--- config.mk ---
export PLATFORM = ihp-sg13g2
export DESIGN_NAME = gcd_controller
export DESIGN_NICKNAME = d
export VERILOG_FILES = /design/src/rtl/gcd_controller.sv
export SDC_FILE = /design/constraint.sdc
export NUM_CORES = 1
export LEC_CHECK = 0
export BUFFER_PORTS_ARGS = -buffer_cell sg13g2_buf_2
export CORE_AREA = 35 35 98 101
export DETAILED_ROUTE_END_ITERATION = 8
export DIE_AREA = 0 0 133 136
export GPL_TIMING_DRIVEN = 0
export PLACE_DENSITY = 0.44
export SKIP_CTS_REPAIR_TIMING = 1
export SYNTH_ARGS = -nofsm -noshare
export SYNTH_HDL_FRONTEND = slang
export SYNTH_SLANG_ARGS = --single-unit
export TNS_END_PERCENT = 30
--- constraint.sdc ---
create_clock -name CLK -period 0.8 [get_ports CLK]
set_input_delay 0.16 -clock CLK [delete_from_list [all_inputs] [get_ports CLK]]
set_output_delay 0.16 -clock CLK [all_outputs]
set_load 0.01 [all_outputs]
--- src/rtl/gcd_controller.sv ---
// Control FSM for the 4-bit subtractive GCD datapath: it sequences the load, compare,
// subtract and latch strobes, and rejects zero operands and runaway iteration.
module gcd_controller #(
  parameter logic [3:0] MAX_ITER = 4'd15
) (
  input  logic       CLK,
  input  logic       RESET,
  input  logic       start,
  input  logic       ack,
  input  logic [3:0] x_i,
  input  logic [3:0] y_i,
  input  logic       x_neq_y,
  input  logic       x_lt_y,
  output logic       x_sel,
  output logic       x_ld,
  output logic       y_sel,
  output logic       y_ld,
  output logic       d_ld,
  output logic       busy,
  output logic       done,
  output logic       err,
  output logic [3:0] iter_o
);

  typedef enum logic [2:0] {
    S_IDLE, S_LOAD, S_CMP, S_SUBX, S_SUBY, S_LATCH, S_DONE, S_ERR
  } state_t;

  state_t     state_q, state_d;
  logic [3:0] iter_q, iter_d;

  always_ff @(posedge CLK or posedge RESET) begin
    if (RESET) begin
      state_q <= S_IDLE;
      iter_q  <= '0;
    end else begin
      // NOTE: registers take non-blocking updates so every flop samples pre-edge values.
      state_q <= state_d;
      iter_q  <= iter_d;
    end
  end

  always_comb begin
    // NOTE: every output gets a default first, so no path through the case infers a latch.
    state_d = state_q;
    iter_d  = iter_q;
    x_sel   = 1'b0;
    x_ld    = 1'b0;
    y_sel   = 1'b0;
    y_ld    = 1'b0;
    d_ld    = 1'b0;
    busy    = 1'b0;
    done    = 1'b0;
    err     = 1'b0;

    unique case (state_q)
      S_IDLE: begin
        if (start) begin
          iter_d  = '0;
          state_d = (x_i == 4'd0 || y_i == 4'd0) ? S_ERR : S_LOAD;
        end
      end
      S_LOAD: begin
        busy    = 1'b1;
        x_ld    = 1'b1;
        y_ld    = 1'b1;
        state_d = S_CMP;
      end
      S_CMP: begin
        busy = 1'b1;
        // Equality wins over the iteration limit, so a run finishing on its last allowed step succeeds.
        if (!x_neq_y)               state_d = S_LATCH;
        else if (iter_q == MAX_ITER) state_d = S_ERR;
        else if (x_lt_y)            state_d = S_SUBY;
        else                        state_d = S_SUBX;
      end
      S_SUBX: begin
        busy    = 1'b1;
        x_sel   = 1'b1;
        x_ld    = 1'b1;
        iter_d  = iter_q + 4'd1;
        state_d = S_CMP;
      end
      S_SUBY: begin
        busy    = 1'b1;
        y_sel   = 1'b1;
        y_ld    = 1'b1;
        iter_d  = iter_q + 4'd1;
        state_d = S_CMP;
      end
      S_LATCH: begin
        busy    = 1'b1;
        d_ld    = 1'b1;
        state_d = S_DONE;
      end
      S_DONE: begin
        done = 1'b1;
        if (ack) state_d = S_IDLE;
      end
      S_ERR: begin
        done = 1'b1;
        err  = 1'b1;
        if (ack) state_d = S_IDLE;
      end
      default: state_d = S_IDLE;
    endcase
  end

  assign iter_o = iter_q;

endmodule

==> results.json, run 1 <==
{
  "hold_path_depth": 4,
  "start_kind": "flop",
  "fmax_mhz": 1040,
  "cp_top_family": "buffers and inverters",
  "tritoncts.num_buffers": 3,
  "initial_drc_count": 18,
  "report.power.total_mw": 2.42,
  "worstMarginPinSlew_ns": 0.238,
  "die_area_um2": 18100,
  "cell_taking_the_most_area_after_synthesis": "sg13g2_dfrbpq_1",
  "synthesis.instances": 73,
  "io_pins": 26,
  "hold_class": "input port to flop",
  "first_global_vias": 574,
  "placedCellCount": 101,
  "unrepaired_setup_endpoints_after_global_routing": "yes",
  "post_synth_instance_area_um2": 1000,
  "routed_wire_length_per_instance_um": 28.8,
  "placed_area_um2": 1250,
  "core_um2": 3800,
  "leading_cell_types_in_the_layout_fill_and_taps_excluded": "sg13g2_buf_2, sg13g2_o21ai_1, sg13g2_buf_1, sg13g2_inv_1, sg13g2_nand2_1",
  "layout-area-overhead-vs-synth_pct": 52.7,
  "final.setup_skew_ns": 0.00513,
  "cpMaxStageDelayCell": "sg13g2_dfrbpq_2",
  "timing.critical_path.arrival_ns": 0.81,
  "antenna_found_initial": 0,
  "worst_r2r_endpoint": "iter_o[0]$_DFFE_PP0P_",
  "failed_checks": "negative setup slack",
  "clock_net_sink_count": 7,
  "library_cell_used_as_clock_root_buffer": "sg13g2_buf_2",
  "worstPathCellList": "buf_8, buf_16, and2_2, and2_1, buf_2",
  "clk_latency_ns": 0.16,
  "initial_utilization_pct": 26.3,
  "drtAntennaViolNets": 0,
  "syn-num-nets": 87,
  "port_buf_inserts": 25,
  "reg2reg_depth": 6,
  "timing.critical_path.slowest_cell_delay_ns": 0.21,
  "gp_congestion": 0.495,
  "critical_path_class": "flop to primary output",
  "drtPass1Iterations": 4,
  "floorplan.tapcells": 0,
  "yosys_warnings": 1,
  "worst-path-max-fanout": 8,
  "synth.lib_cells_used.distinct": 22,
  "yosysSeqAreaShare_pct": 34.2,
  "cap_viol_max_count": 0,
  "placementRows": 16,
  "commonest_non_fill_non_tap_cell_in_the_layout": "sg13g2_buf_2",
  "hp_start": "ack",
  "nets": 129,
  "netlist.area_leader.share_pct": 34.2,
  "detailed_route_vias_per_instance": 5.57,
  "syn_area_cell_um2": 13.7,
  "chip_height_um": 136,
  "ratio_of_total_power_to_cell_area_nw_per_um2": 1580,
  "endpoint_kind": "primary output",
  "r2r-start": "state_q[2]$_DFFE_PP0P_",
  "hold_violations": 0,
  "critical_path.n_buffers_inverters": 3,
  "min_delay_worst_endpoint": "state_q[0]$_DFFE_PP0P_",
  "setup_viol": 15,
  "slew_headroom_pct": 90.5,
  "grt_max_degree": 9,
  "overall_track_demand_over_capacity_in_global_routing_pct": 2.34,
  "synth_area_leaders": "sg13g2_dfrbpq_1, sg13g2_o21ai_1, sg13g2_buf_8",
  "p_leak_nw": 151,
  "routed_wirelength_mm": 3.28,
  "die_width_um": 133,
  "post-route-drc-count": 0,
  "final_critical_path_setup_slack_ns": -0.166,
  "cts-root-to-sink-buffers": 2,
  "ff2ff_setup_slack_ns": -0.07,
  "grt_pass1_wl_mm": 4.40,
  "post_synth_mux_area_share_pct": 1.81,
  "vdd_ir_drop_max_mv": 5.81,
  "post_route_cells_drive_above_1_share_pct": 48.2,
  "min_period_over_period_pct": 121,
  "report.final.slew_viol_count": 0,
  "req_time_crit_path_ns": 0.64,
  "clk_transition_reported_paths_ns": 0.05,
  "h_tree_level_count": 1,
  "cts_tree": "built",
  "finalNonFillerCells": 114,
  "diodes": 0,
  "crit_cells": 5,
  "overflow": 0,
  "dominant_combinational_cell_family_by_area_after_synthesis": "simple AND/OR/NAND/NOR gates",
  "synth_simple_gate_area_share_pct": 31.0,
  "final.min_clock_period_ns": 0.966,
  "route.vias.total": 635,
  "layout.cell_area.non_filler_um2": 1530,
  "fanout_violations": 0,
  "fraction_of_the_mapped_netlist_area_in_compound_gates_pct": 21.4,
  "dp_hpwl_mm": 2.62,
  "postSynthRegisterBits": 7,
  "dp_slack_ns": -0.255,
  "synth_xor_area_share_pct": 0,
  "outcome": "finished with violations"
}
## routing by layer
layer | vias up | track usage [%] | wire length (um)
Metal5 | - | 0 | 0
Metal1 | 344 | - | -
Metal4 | 0 | 0 | 43
Metal3 | 8 | 3.95 | 1500
Metal2 | 283 | 5.58 | 1740
## stage by stage
stage               setup TNS [ns]  hold slack (ns)  utilization (%)
floorplan                        0            0.289                -
global placement            -0.445            0.325             32.3
detailed placement           -1.87            0.318             32.9
CTS                          -3.46            0.200             33.7
global route                 -2.25            0.224             40.2
finish                       -1.37            0.209             40.2
## cells in the mapped netlist
cell,instances
sg13g2_inv_2,1
sg13g2_a21oi_2,1
sg13g2_nand2b_1,3
sg13g2_a21oi_1,7
sg13g2_and4_1,1
sg13g2_a22oi_1,2
sg13g2_nand2_1,9
sg13g2_nor4_1,2
sg13g2_buf_8,3
sg13g2_nor3_2,2
sg13g2_o21ai_1,8
sg13g2_nand4_1,1
sg13g2_a21o_1,1
sg13g2_nand3b_1,2
sg13g2_inv_1,7
sg13g2_and2_1,4
sg13g2_dfrbpq_1,7
sg13g2_a221oi_1,2
sg13g2_nand3_1,5
sg13g2_nor2_1,3
sg13g2_mux2_1,1
sg13g2_nor3_1,1
## worst register-to-register path, delay by kind of cell (launching register included)
family	cells	stage delay, ns
buffers and inverters	2	0.15
DFF	1	0.20
and+or+nand+nor	1	0.10
AOI/OAI and AO/OA	3	0.31
## final cells by class
| type | instances | area (um2) |
|---|---|---|
| sequential | 7 | 354 |
| multi-input combinational | 55 | 581 |
| timing repair buffer | 37 | 445 |
| inverter | 8 | 47.2 |
| clock buffer | 3 | 27.2 |
| clock inverter | 1 | 5.44 |
| fill | 260 | 2270 |
| buffer | 3 | 70.8 |
## state kept, by name, indices dropped and copies added (netlist names)
register / cells
iter_o: 4
state_q: 3
## kinds of logic (layout without fill, tap and decap cells)
group / after synthesis / in the layout
AOI/OAI and AO/OA: 21 / 21
buffers and inverters: 11 / 52
DFF: 7 / 7
muxes: 1 / 1
and+or+nand+nor: 33 / 33
## worst max-delay path by stage
stage	startpoint	end	slack, ns
finish	state_q[2]$_DFFE_PP0P_	err	-0.17
floorplan	state_q[2]$_DFFE_PP0P_	state_q[0]$_DFFE_PP0P_	0.02
detailed placement	state_q[1]$_DFFE_PP0P_	iter_o[3]$_DFFE_PP0P_	-0.26
global placement	iter_o[0]$_DFFE_PP0P_	state_q[2]$_DFFE_PP0P_	-0.1
CTS	state_q[2]$_DFFE_PP0P_	err	-0.35
global route	state_q[1]$_DFFE_PP0P_	x_sel	-0.23
## power breakdown
| group | total [mW] | internal (mW) | switching, mW |
|---|---|---|---|
| Sequential | 0.808 | 0.689 | 0.119 |
| Combinational | 1.44 | 0.811 | 0.632 |
| Clock | 0.169 | 0.0780 | 0.0905 |
No activity file was read; power rests on OpenSTA's default activity.
==> inputs of run 2 (changes only) <==
--- a/config.mk
+++ b/config.mk
@@ -6,11 +6,13 @@
 export NUM_CORES = 1
 export LEC_CHECK = 0
 export BUFFER_PORTS_ARGS = -buffer_cell sg13g2_buf_2
+export CAP_MARGIN = 30
 export CORE_AREA = 35 35 98 101
 export DETAILED_ROUTE_END_ITERATION = 8
 export DIE_AREA = 0 0 133 136
 export GPL_TIMING_DRIVEN = 0
 export PLACE_DENSITY = 0.44
+export SETUP_SLACK_MARGIN = 0.4
 export SKIP_CTS_REPAIR_TIMING = 1
 export SYNTH_ARGS = -nofsm -noshare
 export SYNTH_HDL_FRONTEND = slang
==> results.json, run 2 (synthesis gave the netlist of run 1 again) <==
{
  "report.final.slew_viol_count": 0,
  "post_route_cells_drive_above_1_share_pct": 45.5,
  "total_area_of_multi_input_combinational_cells_um2": 561,
  "gp_congestion": 0.504,
  "initial_drc_count": 14,
  "diodes": 0,
  "final_critical_path_setup_slack_ns": -0.159,
  "library_cell_used_as_clock_root_buffer": "sg13g2_buf_2",
  "commonest_non_fill_non_tap_cell_in_the_layout": "sg13g2_buf_2",
  "min_period_over_period_pct": 120,
  "initial_utilization_pct": 26.3,
  "critical_path_class": "flop to primary output",
  "io_pins": 26,
  "chip_height_um": 136,
  "layout-area-overhead-vs-synth_pct": 53.8,
  "endpoint_kind": "primary output",
  "worstMarginPinSlew_ns": 0.243,
  "h_tree_level_count": 1,
  "p_leak_nw": 150,
  "finalHoldWorstSlack_ns": 0.232,
  "detailed_route_vias_per_instance": 5.40,
  "final.setup_skew_ns": 0.000646,
  "req_time_crit_path_ns": 0.64,
  "die_width_um": 133,
  "drtPass1Iterations": 4,
  "placedCellCount": 101,
  "placementRows": 16,
  "post-route-drc-count": 0,
  "clk_transition_reported_paths_ns": 0.05,
  "n_fill_cell": 264,
  "largest_register_ffs": 4,
  "slew_headroom_pct": 90.3,
  "overflow": 0,
  "fmax_mhz": 1040,
  "clk_latency_ns": 0.15,
  "grt_max_degree": 9,
  "first_global_vias": 612,
  "routed_wire_length_per_instance_um": 27.0,
  "regArea_um2": 354,
  "failed_checks": "negative setup slack",
  "setup_viol": 15,
  "report.power.total_mw": 2.39,
  "leading_cell_types_in_the_layout_fill_and_taps_excluded": "sg13g2_buf_2, sg13g2_buf_1, sg13g2_o21ai_1",
  "clock_net_sink_count": 7,
  "floorplan.tapcells": 0,
  "fanout_violations": 0,
  "timing.critical_path.arrival_ns": 0.80,
  "unrepaired_setup_endpoints_after_global_routing": "yes",
  "die_area_um2": 18100,
  "worst-path-max-fanout": 8,
  "drtAntennaViolNets": 0,
  "overall_track_demand_over_capacity_in_global_routing_pct": 2.27,
  "core_um2": 3800,
  "start_kind": "flop",
  "ratio_of_total_power_to_cell_area_nw_per_um2": 1550,
  "hold_violations": 0,
  "tritoncts.num_buffers": 3,
  "vdd_ir_drop_max_mv": 10.3,
  "utilization_pct": 40.5,
  "finalNonFillerCells": 121,
  "routed_wirelength_mm": 3.27,
  "cap_viol_max_count": 0,
  "cts_tree": "built",
  "hold_class": "input port to flop",
  "antenna_found_initial": 0,
  "grt_pass1_wl_mm": 4.35,
  "outcome": "finished with violations",
  "cts-root-to-sink-buffers": 2,
  "port_buf_inserts": 25,
  "dp_hpwl_mm": 2.61,
  "nets": 136,
  "final.min_clock_period_ns": 0.959,
  "route.vias.total": 654
}
-- run 2: worst max-delay path, stage by stage, from the launching register on --
cell             delay, ns
sg13g2_dfrbpq_2       0.21
sg13g2_buf_8          0.08
sg13g2_buf_16         0.07
sg13g2_and2_2         0.10
sg13g2_and2_1         0.10
sg13g2_buf_2          0.09
-- run 2: worst paths after layout --
path	from	to	slack, ns	depth (start not counted)
min reg2reg	iter_o[3]$_DFFE_PP0P_	iter_o[3]$_DFFE_PP0P_	0.32	2
min	ack	state_q[0]$_DFFE_PP0P_	0.23	4
max	state_q[2]$_DFFE_PP0P_	err	-0.16	5
max in group asynchronous	RESET	iter_o[3]$_DFFE_PP0P_	0.50	2
max reg2reg	state_q[2]$_DFFE_PP0P_	state_q[0]$_DFFE_PP0P_	-0.12	8
min in group asynchronous	RESET	state_q[0]$_DFFE_PP0P_	0.28	2
-- run 2: metrics by stage --
step	setup WS [ns]	setup TNS (ns)	area [um2]
2_1_floorplan	0.0796	0	1020
6_report	-0.159	-1.49	1540
4_1_cts	-0.323	-3.01	1300
5_1_grt	-0.218	-2.29	1540
3_5_place_dp	-0.189	-1.51	1270
3_3_place_gp	-0.0599	-0.156	1240
-- run 2: power by group --
part,total (mW),switching [mW],internal (mW)
clock,0.167,0.0886,0.0780
sequential,0.790,0.101,0.689
combinational,1.43,0.650,0.783
total,2.39,0.839,1.55
-- run 2: metal layers --
metal   routed length (um)  share of wire [%]  GRT usage (%)  up-vias
Metal1                   -                  -              -      357
Metal2                1690                 52           5.05      293
Metal5                   0                  0              0        -
Metal4                  13               0.40              0        0
Metal3                1570                 48           4.12        4
-- run 2: area by class of cell --
class,count,area share (%)
inverters,8,3.53
clock inverters,1,0.353
clock buffers,3,1.77
multi-input cells,55,36.4
repair buffers,44,30.4
plain buffers,3,4.59
flip-flops and latches,7,23.0
==> inputs of run 3 (changes only) <==
--- a/config.mk
+++ b/config.mk
@@ -5,13 +5,14 @@
 export SDC_FILE = /design/constraint.sdc
 export NUM_CORES = 1
 export LEC_CHECK = 0
+export ABC_AREA = 1
 export BUFFER_PORTS_ARGS = -buffer_cell sg13g2_buf_2
 export CAP_MARGIN = 30
 export CORE_AREA = 35 35 98 101
 export DETAILED_ROUTE_END_ITERATION = 8
 export DIE_AREA = 0 0 133 136
 export GPL_TIMING_DRIVEN = 0
-export PLACE_DENSITY = 0.44
+export PLACE_DENSITY = 0.43
 export SETUP_SLACK_MARGIN = 0.4
 export SKIP_CTS_REPAIR_TIMING = 1
 export SYNTH_ARGS = -nofsm -noshare
==> results.json, run 3 <==
{
  "syn_area_cell_um2": 11.7,
  "timing.setup.tns_ns": -0.489,
  "cpMaxStageDelayCell": "sg13g2_dfrbpq_2",
  "overall_track_demand_over_capacity_in_global_routing_pct": 2.05,
  "dp_slack_ns": -0.131,
  "failed_checks": "negative setup slack",
  "io_pins": 26,
  "gp_congestion": 0.515,
  "layout-area-overhead-vs-synth_pct": 44.0,
  "largest_register_ffs": 4,
  "clk_transition_reported_paths_ns": 0.05,
  "p_leak_nw": 155,
  "min_period_over_period_pct": 113,
  "cts-root-to-sink-buffers": 2,
  "layout.cell_area.non_filler_um2": 1380,
  "route.vias.total": 568,
  "die_area_um2": 18100,
  "critical_path.n_buffers_inverters": 1,
  "post_route_cells_drive_above_1_share_pct": 49.2,
  "fanout_violations": 0,
  "post-route-drc-count": 0,
  "detailed_route_vias_per_instance": 4.66,
  "postSynthRegisterBits": 7,
  "synthesis.instances": 82,
  "timing.critical_path.slowest_cell_delay_ns": 0.22,
  "timing.critical_path.arrival_ns": 0.93,
  "unrepaired_setup_endpoints_after_global_routing": "yes",
  "first_global_vias": 543,
  "syn-num-nets": 96,
  "hold_class": "input port to flop",
  "hold_violations": 0,
  "cp_top_family": "compound AO/OA/AOI/OAI gates",
  "initial_drc_count": 9,
  "most_common_cell_in_the_netlist": "sg13g2_nand2_1",
  "grtUsagemetal3_pct": 3.19,
  "yosysSeqAreaShare_pct": 35.9,
  "metal2_usage_pct": 5.25,
  "ratio_of_total_power_to_cell_area_nw_per_um2": 1730,
  "endpoint_kind": "flop",
  "clock_net_sink_count": 7,
  "grt_pass1_wl_mm": 3.92,
  "synth.top_cells.by_count": "sg13g2_nand2_1, sg13g2_nor2_1, sg13g2_inv_1",
  "core_um2": 3800,
  "routed_wirelength_mm": 2.75,
  "antenna_found_initial": 0,
  "drtAntennaViolNets": 0,
  "cap_viol_max_count": 0,
  "critical_path_class": "flop to flop",
  "final.setup_skew_ns": 0.00119,
  "cell_taking_the_most_area_after_synthesis": "sg13g2_dfrbpq_1",
  "clk_latency_ns": 0.15,
  "port_buf_inserts": 25,
  "synth_area_leaders": "sg13g2_dfrbpq_1, sg13g2_nand2_1, sg13g2_nor2_1",
  "routed_wire_length_per_instance_um": 22.5,
  "grt_max_degree": 8,
  "tritoncts.num_buffers": 3,
  "initial_utilization_pct": 25.1,
  "nets": 137,
  "die_width_um": 133,
  "worst-path-max-fanout": 5,
  "worstMarginPinSlew_ns": 0.161,
  "leading_cell_types_in_the_layout_fill_and_taps_excluded": "sg13g2_buf_2, sg13g2_nor2_1, sg13g2_nand2_1, sg13g2_buf_1",
  "fmax_mhz": 1110,
  "report.final.slew_viol_count": 0,
  "n_fill_cell": 277,
  "placed_area_um2": 1190,
  "diodes": 0,
  "overflow": 0,
  "grt_util_metal4_pct": 0,
  "req_time_crit_path_ns": 0.83,
  "final.min_clock_period_ns": 0.901,
  "floorplan.tapcells": 0,
  "drtPass1Iterations": 4,
  "worstPathCellList": "inv_4, nand2_2, o21ai_1, nand2_2, o21ai_1, nand2_1",
  "setup_viol": 12,
  "report.power.total_mw": 2.38,
  "grt_most_used_layer": "Metal2",
  "outcome": "finished with violations",
  "synth.lib_cells_used.distinct": 18,
  "yosys_warnings": 1,
  "synthFlopType": "sg13g2_dfrbpq_1",
  "dp_hpwl_mm": 2.28,
  "commonest_non_fill_non_tap_cell_in_the_layout": "sg13g2_buf_2",
  "post_synth_instance_area_um2": 956,
  "netlist.area_leader.share_pct": 35.9,
  "final_critical_path_setup_slack_ns": -0.101,
  "slew_headroom_pct": 93.6,
  "vdd_ir_drop_max_mv": 6.79,
  "start_kind": "flop",
  "cts_tree": "built",
  "h_tree_level_count": 1,
  "library_cell_used_as_clock_root_buffer": "sg13g2_buf_2",
  "chip_height_um": 136,
  "placementRows": 16
}
run 3: where the power goes:
| group | internal [mW] | switching, mW | total (mW) |
|---|---|---|---|
| sequential | 0.752 | 0.141 | 0.893 |
| clock | 0.0779 | 0.0851 | 0.163 |
| combinational | 0.626 | 0.696 | 1.32 |
run 3: cell families (layout without fill, tap and decap cells):
group | after synthesis | count (layout) | share of synthesized area (%)
buffers and inverters | 15 | 55 | 9.68
flip-flops | 7 | 7 | 35.9
AND/OR/NAND/NOR | 52 | 52 | 45.7
AO/OA/AOI/OAI | 8 | 8 | 8.73
run 3: final timing paths:
path                                   startpoint  depth (start not counted)  slack, ns                endpoint
setup / recovery           state_q[2]$_DFFE_PP0P_                          6      -0.10   iter_o[3]$_DFFE_PP0P_
hold / removal                            x_neq_y                          4       0.26  state_q[0]$_DFFE_PP0P_
setup reg to reg           state_q[2]$_DFFE_PP0P_                          6      -0.10   iter_o[3]$_DFFE_PP0P_
hold reg to reg             iter_o[2]$_DFFE_PP0P_                          2       0.31   iter_o[2]$_DFFE_PP0P_
max in group asynchronous                   RESET                          2       0.50  state_q[0]$_DFFE_PP0P_
min in group asynchronous                   RESET                          2       0.27   iter_o[2]$_DFFE_PP0P_
run 3: worst register-to-register path: stages (launching register included):
cell and delay, ns:
sg13g2_dfrbpq_2 0.22, sg13g2_inv_4 0.03, sg13g2_nand2_2 0.05, sg13g2_o21ai_1 0.16
sg13g2_nand2_2 0.13, sg13g2_o21ai_1 0.12, sg13g2_nand2_1 0.07
run 3: cell type report:
type	count	area [um2]	area share (%)
clock inverter	1	5.44	0.395
multi-input combinational	60	552	40.1
clock buffer	3	27.2	1.98
sequential	7	354	25.7
inverter	15	102	7.38
timing repair buffer	36	337	24.5
run 3: metal layers:
metal,routed length [um],vias up
Metal3,1170,0
Metal4,0,0
Metal2,1580,234
Metal5,0,-
Metal1,-,334
run 3: stage by stage:
| stage | std cells | utilization (%) | hold slack (ns) |
|---|---|---|---|
| floorplan | 82 | - | 0.298 |
| global placement | 107 | 31.3 | 0.285 |
| detailed placement | 107 | 31.3 | 0.287 |
| CTS | 111 | 32.2 | 0.267 |
| global route | 122 | 36.2 | 0.275 |
| finish | 122 | 36.2 | 0.265 |
